The PDK used here is IHP SG13G2 with a modified .lib file: the timing, capacitance and power values were changed, while the .lef, .gds and wire RC files are unchanged. All results below are for the modified .lib, and differ from what the original PDK gives.

`config.mk`:
```
export PLATFORM = ihp-sg13g2
export DESIGN_NAME = cut_exhaustive_signature
export DESIGN_NICKNAME = d
export VERILOG_FILES = /design/src/rtl/cut_exhaustive_signature.sv
export SDC_FILE = /design/constraint.sdc
export NUM_CORES = 1
export LEC_CHECK = 0
export ABC_AREA = 1
export BUFFER_PORTS_ARGS = -buffer_cell sg13g2_buf_2
export CORE_MARGIN = 20
export CORE_UTILIZATION = 60
export DETAILED_ROUTE_END_ITERATION = 6
export LIB_FILES = /design/modified/sg13g2_stdcell_typ_1p20V_25C.lib
export PLACE_DENSITY = 0.82
export SYNTH_ARGS = -nofsm -noshare
export SYNTH_HDL_FRONTEND = slang
export SYNTH_SLANG_ARGS = --single-unit
```
`constraint.sdc`:
```
create_clock -name clk -period 2.2 [get_ports clk]
set_input_delay 0.44 -clock clk [delete_from_list [all_inputs] [get_ports clk]]
set_output_delay 0.44 -clock clk [all_outputs]
set_load 0.005 [all_outputs]
```
`src/rtl/cut_exhaustive_signature.sv`:
```
// Exhaustive-sweep harness for a combinational (or pipelined) circuit under test.
// On start, every input vector 0..2^N_IN-1 is driven onto cut_in once, in order.
// Each response is folded into a MISR signature and into one ones-counter per output.
module cut_exhaustive_signature #(
    parameter int unsigned      N_IN    = 5,
    parameter int unsigned      N_OUT   = 19,
    parameter int unsigned      CUT_LAT = 1,
    parameter int unsigned      SIG_W   = 32,
    parameter logic [SIG_W-1:0] POLY    = SIG_W'(32'h04C11DB7),
    parameter logic [SIG_W-1:0] SEED    = SIG_W'(32'hFFFFFFFF),
    localparam int unsigned     SEL_W   = (N_OUT > 1) ? $clog2(N_OUT) : 1,
    localparam int unsigned     CNT_W   = N_IN + 1
) (
    input  logic             clk,
    input  logic             rst_n,
    input  logic             start,
    input  logic             abort,
    output logic [N_IN-1:0]  cut_in,
    input  logic [N_OUT-1:0] cut_out,
    output logic             busy,
    output logic             done,
    output logic [SIG_W-1:0] sig_out,
    input  logic [SEL_W-1:0] rd_sel,
    output logic [CNT_W-1:0] rd_count
);

    typedef enum logic [1:0] {StIdle, StSweep, StDrain, StDone} state_e;

    localparam int unsigned     N_CHUNK   = (N_OUT + SIG_W - 1) / SIG_W;
    localparam logic [N_IN-1:0] LAST_VEC  = '1;
    localparam logic [SEL_W:0]  N_OUT_SEL = (SEL_W + 1)'(N_OUT);

    state_e                     state_q;
    // Bit j set means the vector issued j+1 edges ago still awaits its sample.
    logic [CUT_LAT-1:0]         vld_q;
    logic [CUT_LAT-1:0]         vld_shift;
    logic [CNT_W-1:0]           cnt_q [N_OUT];
    logic [N_CHUNK*SIG_W-1:0]   padded;
    logic [SIG_W-1:0]           fold;
    logic [SIG_W-1:0]           sig_next;
    logic                       running;
    logic                       start_sweep;
    logic                       sample_en;

    // Control decode shared by the FSM and the datapath.
    always_comb begin
        running     = (state_q == StSweep) || (state_q == StDrain);
        start_sweep = start && ((state_q == StIdle) || (state_q == StDone));
        // abort wins over a sample that would land on the same edge
        sample_en   = running && !abort && vld_q[CUT_LAT-1];
    end

    // Valid chain advanced by one position with nothing entering.
    always_comb begin
        vld_shift = '0;
        for (int i = 1; i < CUT_LAT; i++) begin
            vld_shift[i] = vld_q[i-1];
        end
    end

    // Fold the response into SIG_W-bit chunks and compute the next MISR value.
    always_comb begin
        padded             = '0;
        padded[N_OUT-1:0]  = cut_out;
        fold               = '0;
        for (int c = 0; c < N_CHUNK; c++) begin
            fold = fold ^ padded[c*SIG_W +: SIG_W];
        end
        sig_next = {sig_out[SIG_W-2:0], 1'b0} ^ (sig_out[SIG_W-1] ? POLY : '0) ^ fold;
    end

    // Sweep FSM: vector counter, valid chain and registered status outputs.
    always_ff @(posedge clk or negedge rst_n) begin
        if (!rst_n) begin
            state_q <= StIdle;
            cut_in  <= '0;
            busy    <= 1'b0;
            done    <= 1'b0;
            vld_q   <= '0;
        end else begin
            unique case (state_q)
                StIdle, StDone: begin
                    if (start) begin
                        state_q <= StSweep;
                        cut_in  <= '0;
                        busy    <= 1'b1;
                        done    <= 1'b0;
                        vld_q   <= CUT_LAT'(1);
                    end
                end
                StSweep: begin
                    if (abort) begin
                        state_q <= StIdle;
                        busy    <= 1'b0;
                        done    <= 1'b0;
                        vld_q   <= '0;
                    end else if (cut_in == LAST_VEC) begin
                        // last vector already issued; hold it while the pipe drains
                        state_q <= StDrain;
                        vld_q   <= vld_shift;
                    end else begin
                        cut_in  <= cut_in + N_IN'(1);
                        vld_q   <= vld_shift | CUT_LAT'(1);
                    end
                end
                StDrain: begin
                    if (abort) begin
                        state_q <= StIdle;
                        busy    <= 1'b0;
                        done    <= 1'b0;
                        vld_q   <= '0;
                    end else if (vld_q == '0) begin
                        state_q <= StDone;
                        busy    <= 1'b0;
                        done    <= 1'b1;
                    end else begin
                        vld_q   <= vld_shift;
                    end
                end
            endcase
        end
    end

    // Signature and ones counters: seeded on start, updated once per valid sample.
    always_ff @(posedge clk or negedge rst_n) begin
        if (!rst_n) begin
            sig_out <= '0;
            for (int i = 0; i < N_OUT; i++) begin
                cnt_q[i] <= '0;
            end
        end else if (start_sweep) begin
            sig_out <= SEED;
            for (int i = 0; i < N_OUT; i++) begin
                cnt_q[i] <= '0;
            end
        end else if (sample_en) begin
            sig_out <= sig_next;
            for (int i = 0; i < N_OUT; i++) begin
                cnt_q[i] <= cnt_q[i] + CNT_W'(cut_out[i]);
            end
        end
    end

    // Count readback; out-of-range selects read as zero.
    always_comb begin
        rd_count = '0;
        if ({1'b0, rd_sel} < N_OUT_SEL) begin
            rd_count = cnt_q[rd_sel];
        end
    end

endmodule

```
`ihp-sg13g2_excerpts/config.mk`:
```
# Some lines of ihp-sg13g2/config.mk
# The design's config.mk overrides what is set with ?=.
export DONT_USE_CELLS += \
sg13g2_lgcp_1 \
sg13g2_sighold \
sg13g2_slgcp_1 \
sg13g2_dfrbp_2
export CORE_MARGIN ?= 17.5
export PLACE_DENSITY ?= 0.65
export MIN_ROUTING_LAYER    ?= Metal2
export MAX_ROUTING_LAYER    ?= Metal5
```
`ihp-sg13g2_excerpts/tech.lef`:
```
# Some lines of ihp-sg13g2/lef/sg13g2_tech.lef
LAYER Metal2
  TYPE ROUTING ;
  DIRECTION VERTICAL ;
  PITCH 0.48 ;
  WIDTH 0.20 ;
END Metal2
LAYER Metal3
  TYPE ROUTING ;
  DIRECTION HORIZONTAL ;
  PITCH 0.42 ;
  WIDTH 0.20 ;
END Metal3
LAYER Metal4
  TYPE ROUTING ;
  DIRECTION VERTICAL ;
  PITCH 0.48 ;
  WIDTH 0.20 ;
END Metal4
LAYER Metal5
  TYPE ROUTING ;
  DIRECTION HORIZONTAL ;
  PITCH 0.42 ;
  WIDTH 0.20 ;
END Metal5
# Some lines of ihp-sg13g2/lef/sg13g2_stdcell.lef
SITE CoreSite
  CLASS CORE ;
  SIZE 0.48 BY 3.78 ;
END CoreSite
```
`ihp-sg13g2_excerpts/setRC.tcl`:
```
# Some lines of ihp-sg13g2/setRC.tcl
# Resistance in kohm and capacitance in pF, per um of wire. Final timing uses extracted values instead.
set_layer_rc -layer Metal2 -resistance 2.53519E-03 -capacitance 1.69121E-04
set_layer_rc -layer Metal3 -resistance 1.54329E-03 -capacitance 1.82832E-04
set_layer_rc -layer Metal4 -resistance 6.31424E-04 -capacitance 1.66454E-04
set_layer_rc -layer Metal5 -resistance 6.84051E-04 -capacitance 8.57431E-05
set_wire_rc -signal -resistance 2.07259E-03 -capacitance 1.73072E-04
set_wire_rc -clock -resistance 2.48603E-03 -capacitance 1.44812E-04
```
`ihp-sg13g2_excerpts/modified/cells.lib`:
```
/* Modified .lib (not the original IHP SG13G2 values) */
/* Excerpt of the modified library that the flow read. Cells: for some kinds of gate, the type with
   the most instances after synthesis (run 1). It also covers part of the worst setup path after
   synthesis (run 1). Some of that path's arcs have their delay table, with only the index points
   near the path's slews and loads. Further tables are examples, with their first few index points
   only. Everything else is left out. */
/* /design/modified/sg13g2_stdcell_typ_1p20V_25C.lib (modified) */
library (sg13g2_stdcell_typ_1p20V_25C) {
  delay_model : table_lookup;
  capacitive_load_unit (1,pf);
  leakage_power_unit : "1pW";
  time_unit : "1ns";
  voltage_unit : "1V";
  nom_voltage : 1.2;
  power_lut_template (POWER_7x7ds1) {
    variable_1 : input_transition_time;
    variable_2 : total_output_net_capacitance;
  }
  lu_table_template (TIMING_DELAY_7x7ds1) {
    variable_1 : input_net_transition;
    variable_2 : total_output_net_capacitance;
  }
  power_lut_template (passive_POWER_7x1ds1) {
    variable_1 : input_transition_time;
  }
  cell (sg13g2_a21oi_1) {
    area : 9.072;
    cell_leakage_power : 119.056;
    pin (Y) {
      direction : "output";
      function : "!((A1*A2)+B1)";
      max_capacitance : 0.3;
      timing () {
        related_pin : "A2";
        timing_sense : negative_unate;
        timing_type : combinational;
        cell_fall (TIMING_DELAY_7x7ds1) {
          index_1 ("0.0186, 0.0966, 0.174");
          index_2 ("0.001, 0.0234");
          values ( \
            "0.0651523, 0.205982", \
            "0.108063, 0.261619", \
            "0.136269, 0.309805" \
          );
        }
      }
    }
    pin (A1) {
      direction : "input";
      capacitance : 0.002381;
      rise_capacitance : 0.00235888;
      fall_capacitance : 0.00240312;
    }
    pin (A2) {
      direction : "input";
      capacitance : 0.0024091;
      rise_capacitance : 0.0024457;
      fall_capacitance : 0.0023725;
    }
    pin (B1) {
      direction : "input";
      capacitance : 0.00227385;
      rise_capacitance : 0.00232955;
      fall_capacitance : 0.00221815;
    }
  }
  cell (sg13g2_and2_1) {
    area : 9.072;
    cell_leakage_power : 196.782;
    pin (X) {
      direction : "output";
      function : "(A*B)";
      max_capacitance : 0.3;
      timing () {
        related_pin : "A";
        timing_sense : positive_unate;
        timing_type : combinational;
        cell_rise (TIMING_DELAY_7x7ds1) {
          index_1 ("0.0186, 0.0966");
          index_2 ("0.001, 0.0234, 0.039");
          values ( \
            "0.0769051, 0.156695, 0.207391", \
            "0.114245, 0.195164, 0.245772" \
          );
        }
      }
    }
    pin (A) {
      direction : "input";
      capacitance : 0.00170352;
      rise_capacitance : 0.00170473;
      fall_capacitance : 0.0017023;
    }
    pin (B) {
      direction : "input";
      capacitance : 0.0016992;
      rise_capacitance : 0.00173496;
      fall_capacitance : 0.00166344;
    }
  }
  cell (sg13g2_buf_1) {
    area : 7.2576;
    cell_leakage_power : 100.388;
    pin (X) {
      direction : "output";
      function : "A";
      max_capacitance : 0.3;
    }
    pin (A) {
      direction : "input";
      capacitance : 0.0014712;
      rise_capacitance : 0.00149027;
      fall_capacitance : 0.00145213;
    }
  }
  cell (sg13g2_buf_2) {
    area : 9.072;
    pin (X) {
      direction : "output";
      function : "A";
      max_capacitance : 0.6;
      timing () {
        related_pin : "A";
        timing_sense : positive_unate;
        timing_type : combinational;
        cell_fall (TIMING_DELAY_7x7ds1) {
          index_1 ("0.0186, 0.0966, 0.174");
          index_2 ("0.001, 0.0468");
          values ( \
            "0.080583, 0.16179", \
            "0.128474, 0.211397", \
            "0.15996, 0.245397" \
          );
        }
      }
    }
    pin (A) {
      direction : "input";
      capacitance : 0.00170252;
      rise_capacitance : 0.00173095;
      fall_capacitance : 0.00167409;
    }
  }
  cell (sg13g2_dfrbpq_1) {
    area : 48.9888;
    cell_leakage_power : 750.459;
    pin (Q) {
      direction : "output";
      function : "IQ";
      max_capacitance : 0.3;
      timing () {
        related_pin : "CLK";
        timing_sense : non_unate;
        timing_type : rising_edge;
        cell_rise (TIMING_DELAY_7x7ds1) {
          index_1 ("0.0186, 0.0966, 0.174");
          index_2 ("0.001, 0.0234");
          values ( \
            "0.237594, 0.336765", \
            "0.294702, 0.394747", \
            "0.333719, 0.43358" \
          );
        }
      }
    }
    pin (CLK) {
      direction : "input";
      capacitance : 0.00221574;
      rise_capacitance : 0.00237548;
      fall_capacitance : 0.00202938;
      internal_power () {
        rise_power (passive_POWER_7x1ds1) {
          index_1 ("0.0186, 0.0966, 0.174");
          values ( \
            "0.00983165, 0.00948784, 0.00951134" \
          );
        }
      }
    }
    pin (D) {
      direction : "input";
      capacitance : 0.0011357;
      rise_capacitance : 0.00112762;
      fall_capacitance : 0.00114378;
    }
    pin (RESET_B) {
      direction : "input";
      capacitance : 0.00406933;
      rise_capacitance : 0.00407727;
      fall_capacitance : 0.0040627;
    }
    ff (IQ,IQN) {
      clear : "RESET_B'";
      clocked_on : "CLK";
      next_state : "D";
    }
  }
  cell (sg13g2_inv_1) {
    area : 5.4432;
    cell_leakage_power : 75.6038;
    pin (Y) {
      direction : "output";
      function : "!(A)";
      max_capacitance : 0.3;
      timing () {
        related_pin : "A";
        timing_sense : negative_unate;
        timing_type : combinational;
        cell_rise (TIMING_DELAY_7x7ds1) {
          index_1 ("0.0186, 0.0966");
          index_2 ("0.001, 0.0234");
          values ( \
            "0.0333148, 0.137533", \
            "0.0645301, 0.206354" \
          );
        }
      }
    }
    pin (A) {
      direction : "input";
      capacitance : 0.0026954;
      rise_capacitance : 0.00274405;
      fall_capacitance : 0.00264677;
    }
  }
  cell (sg13g2_nand2_1) {
    area : 7.2576;
    cell_leakage_power : 115.369;
    pin (Y) {
      direction : "output";
      function : "!(A*B)";
      max_capacitance : 0.3;
    }
    pin (A) {
      direction : "input";
      capacitance : 0.0026262;
      rise_capacitance : 0.00266415;
      fall_capacitance : 0.00258824;
    }
    pin (B) {
      direction : "input";
      capacitance : 0.00271009;
      rise_capacitance : 0.00281739;
      fall_capacitance : 0.00260278;
    }
  }
  cell (sg13g2_nand3_1) {
    area : 9.072;
    pin (Y) {
      direction : "output";
      function : "!(A*B*C)";
      max_capacitance : 0.3;
      timing () {
        related_pin : "A";
        timing_sense : negative_unate;
        timing_type : combinational;
        cell_fall (TIMING_DELAY_7x7ds1) {
          index_1 ("0.0186, 0.0966");
          index_2 ("0.001, 0.0234, 0.039");
          values ( \
            "0.0658944, 0.270365, 0.409959", \
            "0.104131, 0.325622, 0.466011" \
          );
        }
      }
    }
    pin (A) {
      direction : "input";
      capacitance : 0.00262059;
      rise_capacitance : 0.00265332;
      fall_capacitance : 0.00258786;
    }
    pin (B) {
      direction : "input";
      capacitance : 0.00273864;
      rise_capacitance : 0.00283457;
      fall_capacitance : 0.0026427;
    }
    pin (C) {
      direction : "input";
      capacitance : 0.00271104;
      rise_capacitance : 0.00282123;
      fall_capacitance : 0.00260086;
    }
  }
  cell (sg13g2_nor2_1) {
    area : 7.2576;
    cell_leakage_power : 76.2896;
    pin (Y) {
      direction : "output";
      function : "!(A+B)";
      max_capacitance : 0.3;
      internal_power () {
        related_pin : "B";
        rise_power (POWER_7x7ds1) {
          index_1 ("0.0186, 0.0966, 0.174");
          index_2 ("0.001, 0.0234, 0.039");
          values ( \
            "0.00163174, 0.00193694, 0.00193878", \
            "0.00157081, 0.00175191, 0.00177786", \
            "0.00168337, 0.00173576, 0.00174966" \
          );
        }
      }
    }
    pin (A) {
      direction : "input";
      capacitance : 0.0022501;
      rise_capacitance : 0.00222901;
      fall_capacitance : 0.00227119;
    }
    pin (B) {
      direction : "input";
      capacitance : 0.0021601;
      rise_capacitance : 0.00221465;
      fall_capacitance : 0.00210555;
    }
  }
  cell (sg13g2_nor2b_1) {
    area : 9.072;
    pin (Y) {
      direction : "output";
      function : "!(A+!B_N)";
      max_capacitance : 0.3;
      timing () {
        related_pin : "A";
        timing_sense : negative_unate;
        timing_type : combinational;
        cell_rise (TIMING_DELAY_7x7ds1) {
          index_1 ("0.0186, 0.0966");
          index_2 ("0.001, 0.0234");
          values ( \
            "0.0543959, 0.258856", \
            "0.0897113, 0.313174" \
          );
        }
      }
    }
    pin (A) {
      direction : "input";
      capacitance : 0.00216338;
      rise_capacitance : 0.00221806;
      fall_capacitance : 0.00210869;
    }
    pin (B_N) {
      direction : "input";
      capacitance : 0.00167679;
      rise_capacitance : 0.00169914;
      fall_capacitance : 0.00165445;
    }
  }
  cell (sg13g2_o21ai_1) {
    area : 9.072;
    cell_leakage_power : 145.636;
    pin (Y) {
      direction : "output";
      function : "!((A1+A2)*B1)";
      max_capacitance : 0.3;
      timing () {
        related_pin : "A1";
        timing_sense : negative_unate;
        timing_type : combinational;
        cell_fall (TIMING_DELAY_7x7ds1) {
          index_1 ("0.0186, 0.0966");
          index_2 ("0.001, 0.0234");
          values ( \
            "0.0532941, 0.162592", \
            "0.084194, 0.203038" \
          );
        }
      }
      internal_power () {
        related_pin : "B1";
        rise_power (POWER_7x7ds1) {
          index_1 ("0.0186, 0.0966");
          index_2 ("0.001, 0.0234, 0.039");
          values ( \
            "0.00138091, 0.00179967, 0.00179346", \
            "0.00125586, 0.00160722, 0.00163899" \
          );
        }
      }
    }
    pin (A1) {
      direction : "input";
      capacitance : 0.00232637;
      rise_capacitance : 0.00239028;
      fall_capacitance : 0.00226245;
    }
    pin (A2) {
      direction : "input";
      capacitance : 0.00230501;
      rise_capacitance : 0.002434;
      fall_capacitance : 0.00217603;
    }
    pin (B1) {
      direction : "input";
      capacitance : 0.00221464;
      rise_capacitance : 0.00227674;
      fall_capacitance : 0.00215255;
    }
  }
  cell (sg13g2_xnor2_1) {
    area : 14.5152;
    cell_leakage_power : 179.186;
    pin (Y) {
      direction : "output";
      function : "!(A^B)";
      max_capacitance : 0.3;
      timing () {
        related_pin : "A";
        timing_sense : non_unate;
        timing_type : combinational;
        cell_rise (TIMING_DELAY_7x7ds1) {
          index_1 ("0.0186, 0.0966");
          index_2 ("0.001, 0.0234, 0.039");
          values ( \
            "0.0505884, 0.173366, 0.257003", \
            "0.0762022, 0.203282, 0.287257" \
          );
        }
      }
    }
    pin (A) {
      direction : "input";
      capacitance : 0.0037666;
      rise_capacitance : 0.00378884;
      fall_capacitance : 0.00374436;
    }
    pin (B) {
      direction : "input";
      capacitance : 0.00340917;
      rise_capacitance : 0.00342344;
      fall_capacitance : 0.0033949;
    }
  }
}
```
Results with the modified .lib:
# Word level (Yosys, flattened, before mapping)
# Cells that the tools add are included.
# W data, S select, Z words.
[op_classes]
addsub = 20
muxes = 31
bitwise = 3
n_reduce_logical = 13
magnitude_cmp = 2
eq_ne = 10
[op_table]
columns = ["cell", "count"]
rows = [
  ["$mux W114", 2],
  ["$add A6 B1 Y6", 19],
  ["$mux W32", 2],
  ["$xor A32 B19 Y32", 1],
  ["$xor A32 B27 Y32", 1],
  ["$bmux W6 S5", 1],
  ["$mux W27", 1],
  ["$mux W6", 3],
  ["$mux W5", 3],
  ["$mux W2", 5],
  ["$pmux W5 S2", 1],
  ["$mux W1", 9],
  ["$pmux W1 S3", 3],
  ["$ne A2 B2 Y1 const B", 4],
  ["$ge A6 B6 Y1 const B", 1],
  ["$not A5 Y6", 1],
  ["$pmux W2 S3", 1],
  ["$reduce_and A3 Y1", 2],
  ["$add A5 B1 Y5 const B", 1],
  ["$eq A5 B5 Y1 const B", 1],
  ["$lt A5 B5 Y1 const B", 1],
  ["$eq A2 B2 Y1 const B", 2],
  ["$reduce_and A4 Y1", 1],
  ["$reduce_bool A2 Y1", 2],
  ["other kinds (8)", 11],
]
[word_totals]
regBits = 156
input_bits = 28
wordCells = 104
output_inout_bits = 45

# Depth between registers and ports, before layout
# Gate-level depths: netlist (run 1).
[depth]
ltp_word = 6
ltp_mapped = 11
depth_no_buf = 8

# Worst setup path after synthesis (run 1)
# OpenSTA, ideal clock, no wires.
[synth_path]
kind = "input port to output port"
from = "input port rd_sel[2]"
to = "output port rd_count[4]"
setup_slack_ps = 426
n_path_buf = 3
arrival_ps = 1334
required_ps = 1760
path_stages = 9
cell_sequence = "buf_2 > inv_1 > buf_2 > buf_2 > a21oi_1 > o21ai_1 > nand3_1 > nor2b_1 > o21ai_1"
[synth_via]
elab_chain_cells = 5
word_cells_on_any_way = 6
classes_between = "order compare: 1; mux: 4; bitwise: 1"
[synth_lines]
columns = ["element", "line_no", "source"]
rows = [
  ["start, declared", "23", "input logic [SEL_W-1:0] rd_sel,"],
  ["$not A5 Y6 (not written as such)", "148", "rd_count = cnt_q[rd_sel];"],
  ["$bmux W6 S5", "148", ""],
  ["$mux W6 (not written as such) (2 in a row)", "148", ""],
  ["$mux W6 (*)", "147", "if ({1'b0, rd_sel} < N_OUT_SEL) begin"],
  ["end, declared", "24", "output logic [CNT_W-1:0] rd_count"],
]
# Every way passes the cells marked *; elsewhere a longest branch is shown, timed or not. The select of a mux whose other input is x is not followed.

# Final worst setup path (run 1)
# Ends and elaborated chain as after synthesis.

# The excerpt's cells in the synthesized netlist (run 1)
[synth_cells_by_type]
columns = ["cell", "count", "area_um2"]
rows = [
  ["o21ai_1", 157, 1424.3],
  ["dfrbpq_1", 156, 7642.3],
  ["nor2_1", 151, 1095.9],
  ["inv_1", 105, 571.5],
  ["nand2_1", 71, 515.3],
  ["a21oi_1", 63, 571.5],
  ["xnor2_1", 32, 464.5],
  ["buf_1", 24, 174.2],
  ["and2_1", 21, 190.5],
  ["buf_2", 18, 163.3],
  ["nand3_1", 18, 163.3],
  ["nor2b_1", 18, 163.3],
  ["types not in the excerpt (21)", 186, 2330.4],
  ["all cells", 1020, 15470.3],
]

# Slew, load and delay along the worst setup path after synthesis (run 1)
# OpenSTA, ideal clock, no wires.
[synth_launch]
kind = "input port to output port"
input_arrival_ns = 0.4400
[synth_arcs]
columns = ["cell", "pins", "edge_in_out", "in_slew_ns", "fanout", "load_cap_pF", "arc_delay_ns", "out_arrival_ns"]
rows = [
  ["buf_2", "A->X", "fall->fall", 0.0000, 5, 0.0087, 0.0827, 0.5227],
  ["inv_1", "A->Y", "fall->rise", 0.0347, 3, 0.0047, 0.0583, 0.5810],
  ["buf_2", "A->X", "rise->rise", 0.0493, 10, 0.0217, 0.1355, 0.7165],
  ["buf_2", "A->X", "rise->rise", 0.0739, 10, 0.0244, 0.1568, 0.8734],
  ["a21oi_1", "A2->Y", "rise->fall", 0.0817, 1, 0.0022, 0.1076, 0.9810],
  ["o21ai_1", "B1->Y", "fall->rise", 0.0602, 1, 0.0026, 0.0522, 1.0332],
  ["nand3_1", "A->Y", "rise->fall", 0.0799, 1, 0.0021, 0.1067, 1.1399],
  ["nor2b_1", "A->Y", "fall->rise", 0.0804, 1, 0.0024, 0.0960, 1.2359],
  ["o21ai_1", "A1->Y", "rise->fall", 0.0789, 1, 0.0050, 0.0980, 1.3339],
]
[synth_path_end]
arrival_ns = 1.3339
required_ns = 1.7600
setup_slack_ns = 0.4261

Results with the modified .lib:
==> reports/metrics.cfg, run 1 <==
[critical_path]
number_of_cells_on_the_worst_reg_to_reg_path = 8
regToRegStartpoint = state_q[1]
setup.worst_path.class = input port to primary output
worst-r2r-setup-slack_ns = 0.14
critical_path_arrival_ns = 1.67
start_kind = input port
r2r_end = cnt_q[102]
crit_required_ns = 1.76
worst-path-max-fanout = 8
crit_path_end_kind = primary output

[power]
power.density_cell_area_mw_per_mm2 = 431.2
relative_contribution_of_sequential_cells_to_total_power_pct = 53.3
power_report.internal_total_mw = 5.788
share_comb_of_total_power_pct = 20.2
p_leak_nw = 681.1
pwr-share-clk_pct = 26.5
peakVddDrop_mv = 4.720
switching_share_pct = 26.35
power.net_switching_mw = 2.072

[flow_run]
max_cap_viol_count = 0

[die]
die_width_um = 200.6
die_outline_height_um = 200.6
coreArea_mm2 = 0.02485
floorplan.die_area_mm2 = 0.04023
tapcell.inserted = 0
floorplan.io_pins = 73
row_count = 41
start_util_pct = 62.27

[logic_synthesis]
synth_area_per_inst_um2 = 15.17
synth_top_cell_area_share_pct = 49.40
synth_seq_area_share_pct = 49.40
number_of_warning_messages_in_the_yosys_log = 1
synthesis.instances = 1020
synth-main-ff-cell = dfrbpq_1
synthesized_area_mm2 = 0.01547
synth-seq-cells = 156
synth_area_leaders = dfrbpq_1 (49%), o21ai_1 (9.2%), nor2_1 (7.1%)
ys_types = 33
mappedNetlistNets = 1048
synth_largest_area_cell = dfrbpq_1

[drt]
routed_via_density = 6.354
first_iter_violations = 592
antenna_violating_nets_post_route = 0
routedWlPerCell_um = 27.06
route.vias.total = 7771
post-route-drc-count = 0
dr.pass1.iters = 5
totalWireLength_um = 33090

[sta]
finalCriticalPeriod_ns = 2.110
final-hold-violation-count = 0
finalClockSkew_ns = 0.01159
slew_viol_final = 0
slew_headroom_pct = 85.10
period_share_pct = 95.91
number_of_max_fanout_violations_in_the_final_report = 1
worst_pin_slew_ns = 0.3736
hold-worst-slack_ns = 0.2563
fin_setup_tns_ns = 0
achievable_frequency_ghz = 0.4739
setup_violations = 0

[clock_tree]
clkSinkCount = 156
cts-buffers-inserted = 49
clk_root_buffer_cell = buf_8
cts_tree = built
cts_buffer_depth = 3
worstSkewPairLatency_ns = 0.45
h-tree-depth = 5
ctsHoldBuffers = 0
cts.clk_slew.worst_paths_ns = 0.03

[grt]
first_global_vias = 7592
antenna_found_initial = 0
grt_pass1_wl_um = 51130
overflow = 0
grt_max_degree = 17
grtUsageTotal_pct = 11.02

[run_status]
failed_checks = fanout limit
run_status = complete, but fails checks

[min_path]
min_from = start
worst_hold_path.num_cells = 2
timing.hold.worst.class = input port to flip-flop
min_delay_worst_endpoint = cnt_q[31]

[cells_and_area]
num-nets-final = 1249
layout-area-overhead-vs-synth_pct = 17.84
diodes_inserted = 0
layout_commonest_cell = o21ai_1
drive_above_1_share_pct = 18.56
most-common-layout-cells = o21ai_1 (157), dfrbpq_1 (156), nor2_1 (148)
utilization_pct = 73.38

[place]
port_buffers = 72
gp_congestion = 0.5208
place.detailed.hpwl_um = 24870

==> state kept, by name (all words and copies together) (netlist names) <==
name,count
cnt_q,114
sig_out,32
cut_in,5
state_q,2
busy,1
done,1
vld_q,1
==> Yosys cell counts (10+ instances only) <==
library cell,count
buf_1,24
nor2b_1,18
a21oi_1,63
buf_2,18
nor3_2,11
nor2_2,12
xor2_1,11
and2_1,21
nor2_1,151
a221oi_1,10
dfrbpq_1,156
nand2_1,71
o21ai_1,157
nand2_2,15
nor3_1,44
buf_8,13
inv_1,105
xnor2_1,32
a22oi_1,30
nand3_1,18
==> worst max-delay path, cell delays in order <==
cell and delay, ns:
buf_8 0.08, buf_8 0.11, buf_16 0.11, buf_8 0.10
o21ai_1 0.12, a21oi_2 0.08, o21ai_1 0.19, nor2b_2 0.23
o21ai_1 0.09, buf_2 0.12
==> repair_timing <==
action,4_1_cts,5_1_grt
setup buffers,1,4
setup endpoints to repair,5,46
pin swaps,1,11
gates cloned,0,0
gates resized for setup,4,42
==> stage by stage <==
step	cells	setup slack, ns	total power [mW]	area (um^2)
2_1_floorplan	1020	0.4261	5.178	15470
3_3_place_gp	1165	-0.002347	5.681	16390
3_5_place_dp	1165	-0.05496	5.741	16390
4_1_cts	1219	0.001384	7.836	17980
5_1_grt	1223	-0.03363	8.244	18230
6_report	1223	0.09002	7.861	18230
==> cell type report <==
class                           count  area (um^2)
Fill cell                        1126         6615
Inverter                          111        651.4
Clock buffer                       53         1562
Multi-Input combinational cell    691         6477
Timing Repair Buffer              212         1898
Sequential cell                   156         7642
==> power groups by stage <==
stage / Clock (mW) / Combinational, mW / Sequential (mW)
after detailed placement: 0 / 1.52 / 4.22
after global routing: 2.23 / 1.79 / 4.23
after CTS: 2.09 / 1.55 / 4.19
after global placement: 0 / 1.47 / 4.21
after floorplan: 0 / 1.04 / 4.14
final: 2.08 / 1.59 / 4.19
==> logic make-up (layout without fill, tap and decap cells) <==
| kind of cell | after synthesis | in the layout | share of synthesized area [%] |
|---|---|---|---|
| compound gates | 268 | 268 | 16.68 |
| simple gates | 380 | 380 | 20.92 |
| xor+xnor | 43 | 43 | 4.035 |
| flops | 156 | 156 | 49.40 |
| buf+inv | 173 | 376 | 8.960 |
==> per-layer routing <==
layer / routed length (um) / GRT usage (%) / vias to the layer above
Metal5: 55 / 0 / -
Metal4: 1954 / 0.5778 / 4
Metal3: 13670 / 16.26 / 329
Metal2: 17410 / 28.67 / 3532
Metal1: - / - / 3906
==> worst max-delay path by stage <==
stage	to	start	cells past startpoint
floorplan	rd_count[4]	rd_sel[2]	9
global placement	rd_count[5]	rd_sel[2]	11
detailed placement	rd_count[5]	rd_sel[2]	11
CTS	rd_count[0]	rd_sel[2]	11
global route	rd_count[4]	rd_sel[2]	10
finish	rd_count[4]	rd_sel[2]	10
No activity file was read; power rests on OpenSTA's default activity.
==> inputs of run 2 (changes only) <==
--- a/config.mk
+++ b/config.mk
@@ -12,6 +12,7 @@
 export DETAILED_ROUTE_END_ITERATION = 6
 export LIB_FILES = /design/modified/sg13g2_stdcell_typ_1p20V_25C.lib
 export PLACE_DENSITY = 0.82
+export RECOVER_POWER = 25
 export SYNTH_ARGS = -nofsm -noshare
 export SYNTH_HDL_FRONTEND = slang
 export SYNTH_SLANG_ARGS = --single-unit
Results with the modified .lib:
==> reports/metrics.cfg, run 2 (synthesis gave the netlist of run 1 again) <==
[drt]
totalWireLength_um = 33090  ; about the same
route.vias.total = 7769  ; -0.026%
routed_via_density = 6.352  ; about the same
first_iter_violations = 592  ; unchanged
dr.pass1.iters = 5  ; unchanged
routedWlPerCell_um = 27.05  ; about the same
antenna_violating_nets_post_route = 0  ; unchanged
post-route-drc-count = 0  ; unchanged

[clock_tree]
cts.clk_slew.worst_paths_ns = 0.03  ; about the same
worstSkewPairLatency_ns = 0.45  ; about the same
ctsHoldBuffers = 0  ; unchanged
clkSinkCount = 156  ; unchanged
cts_tree = built
cts-buffers-inserted = 49  ; unchanged
h-tree-depth = 5  ; unchanged
cts_buffer_depth = 3  ; unchanged
clk_root_buffer_cell = buf_8

[sta]
finalCriticalPeriod_ns = 2.110  ; +0.000001000 ns
slew_headroom_pct = 85.10  ; unchanged
setup_violations = 0  ; unchanged
number_of_max_fanout_violations_in_the_final_report = 1  ; unchanged
achievable_frequency_ghz = 0.4739  ; unchanged
worst_pin_slew_ns = 0.3736  ; unchanged
finalClockSkew_ns = 0.01159  ; unchanged
period_share_pct = 95.91  ; about the same
final-hold-violation-count = 0  ; unchanged
slew_viol_final = 0  ; unchanged

[power]
p_leak_nw = 681.1  ; about the same
switching_share_pct = 26.35  ; about the same
pwr-share-clk_pct = 26.5  ; about the same
power.net_switching_mw = 2.071  ; about the same
power_report.internal_total_mw = 5.788  ; about the same
relative_contribution_of_sequential_cells_to_total_power_pct = 53.3  ; about the same
power.density_cell_area_mw_per_mm2 = 431.2  ; about the same
share_comb_of_total_power_pct = 20.2  ; about the same
report.power.total_mw = 7.860  ; about the same
peakVddDrop_mv = 4.720  ; about the same

[place]
gp_congestion = 0.5208  ; unchanged
place.detailed.hpwl_um = 24870  ; unchanged
port_buffers = 72  ; unchanged

[cells_and_area]
layout-area-overhead-vs-synth_pct = 17.83  ; about the same
fillerInstances = 1126  ; unchanged
drive_above_1_share_pct = 18.48  ; -0.082 points
most-common-layout-cells = o21ai_1 (157), dfrbpq_1 (156), nor2_1 (148)
largest_register_ffs = 114  ; unchanged
num-nets-final = 1249  ; unchanged
diodes_inserted = 0  ; unchanged
regMostFlops = cnt_q
utilization_pct = 73.37  ; about the same
reg_top3 = cnt_q: 114 flops, sig_out: 32 flops, cut_in: 5 flops
layout_commonest_cell = o21ai_1

[die]
die_width_um = 200.6  ; unchanged
floorplan.io_pins = 73  ; unchanged
tapcell.inserted = 0  ; unchanged
die_outline_height_um = 200.6  ; unchanged
coreArea_mm2 = 0.02485  ; unchanged
floorplan.die_area_mm2 = 0.04023  ; unchanged
row_count = 41  ; unchanged
start_util_pct = 62.27  ; unchanged

[critical_path]
setup.worst_path.class = input port to primary output
r2r_end = cnt_q[102]
worst-path-max-fanout = 8  ; unchanged
critical_path_arrival_ns = 1.67  ; about the same
worst-r2r-setup-slack_ns = 0.14  ; about the same
critPathCapture = rd_count[4]
crit_path_end_kind = primary output
regToRegStartpoint = state_q[1]
number_of_cells_on_the_worst_reg_to_reg_path = 8  ; unchanged
critPathLaunch = rd_sel[2]
crit_required_ns = 1.76  ; about the same
start_kind = input port

[grt]
first_global_vias = 7592  ; unchanged
grt_pass1_wl_um = 51130  ; unchanged
overflow = 0  ; unchanged
antenna_found_initial = 0  ; unchanged
grtUsageTotal_pct = 11.02  ; unchanged
grt_max_degree = 17  ; unchanged

[run_status]
failed_checks = fanout limit
run_status = complete, but fails checks

[min_path]
timing.hold.worst.class = input port to flip-flop

[flow_run]
max_cap_viol_count = 0  ; unchanged

==> run 2: cell types whose count changed in the layout (fill, tap and decap cells not counted) <==
cell,before,now
buf_1,111,112
buf_2,86,85
==> run 2: critical path: stages <==
cell,delay (ns)
buf_8,0.08
buf_8,0.11
buf_16,0.11
buf_8,0.10
o21ai_1,0.12
a21oi_2,0.08
o21ai_1,0.19
nor2b_2,0.23
o21ai_1,0.09
buf_2,0.12
==> run 2: cell type report <==
| type | instances | area, um^2 | area share (%) |
|---|---|---|---|
| flip-flops and latches | 156 | 7642 | 41.92 |
| multi-input cells | 691 | 6477 | 35.53 |
| repair buffers | 212 | 1896 | 10.40 |
| clock buffers | 53 | 1562 | 8.570 |
| inverters | 111 | 651.4 | 3.573 |
==> run 2: routing by layer <==
metal / track usage, % / vias to the layer above / wire length (um)
Metal1: - / 3906 / -
Metal2: 28.67 / 3532 / 17410
Metal3: 16.26 / 327 / 13660
Metal4: 0.5778 / 4 / 1958
Metal5: 0 / - / 55
==> run 2: worst min-delay path by stage <==
stage                     from    endpoint  slack (ns)  cells after the start
floorplan            cnt_q[11]   cnt_q[11]        0.40                      1
global placement    cnt_q[113]  cnt_q[113]        0.42                      2
detailed placement  cnt_q[113]  cnt_q[113]        0.42                      2
CTS                      start   cnt_q[31]        0.24                      2
global route             start  cnt_q[109]        0.25                      2
finish                   start   cnt_q[31]        0.26                      2
==> run 2: timing repair <==
action / 4_1_cts / 5_1_grt
pin swaps: 1 / 11
resized for setup: 4 / 42
endpoints found under the setup margin: 5 / 46
setup buffers: 1 / 4
hold endpoints to repair: 0 / 0
==> run 2: metrics by stage <==
| stage | instance area (um^2) | cells | setup WS [ns] | hold slack, ns | TNS (ns) |
|---|---|---|---|---|---|
| after floorplan | 15470 | 1020 | 0.4261 | 0.3952 | 0 |
| after global placement | 16390 | 1165 | -0.002347 | 0.4176 | -0.002347 |
| after detailed placement | 16390 | 1165 | -0.05496 | 0.4163 | -0.07747 |
| after CTS | 17980 | 1219 | 0.001384 | 0.2405 | 0 |
| after global routing | 18230 | 1223 | -0.03363 | 0.2465 | -0.07905 |
| final | 18230 | 1223 | 0.09002 | 0.2563 | 0 |
==> run 2: power by group through the flow <==
stage	clock network (mW)	logic (mW)	registers, mW
after floorplan	0	1.04	4.14
after global placement	0	1.47	4.21
after detailed placement	0	1.52	4.22
after CTS	2.09	1.55	4.19
after global routing	2.23	1.79	4.23
final	2.08	1.59	4.19
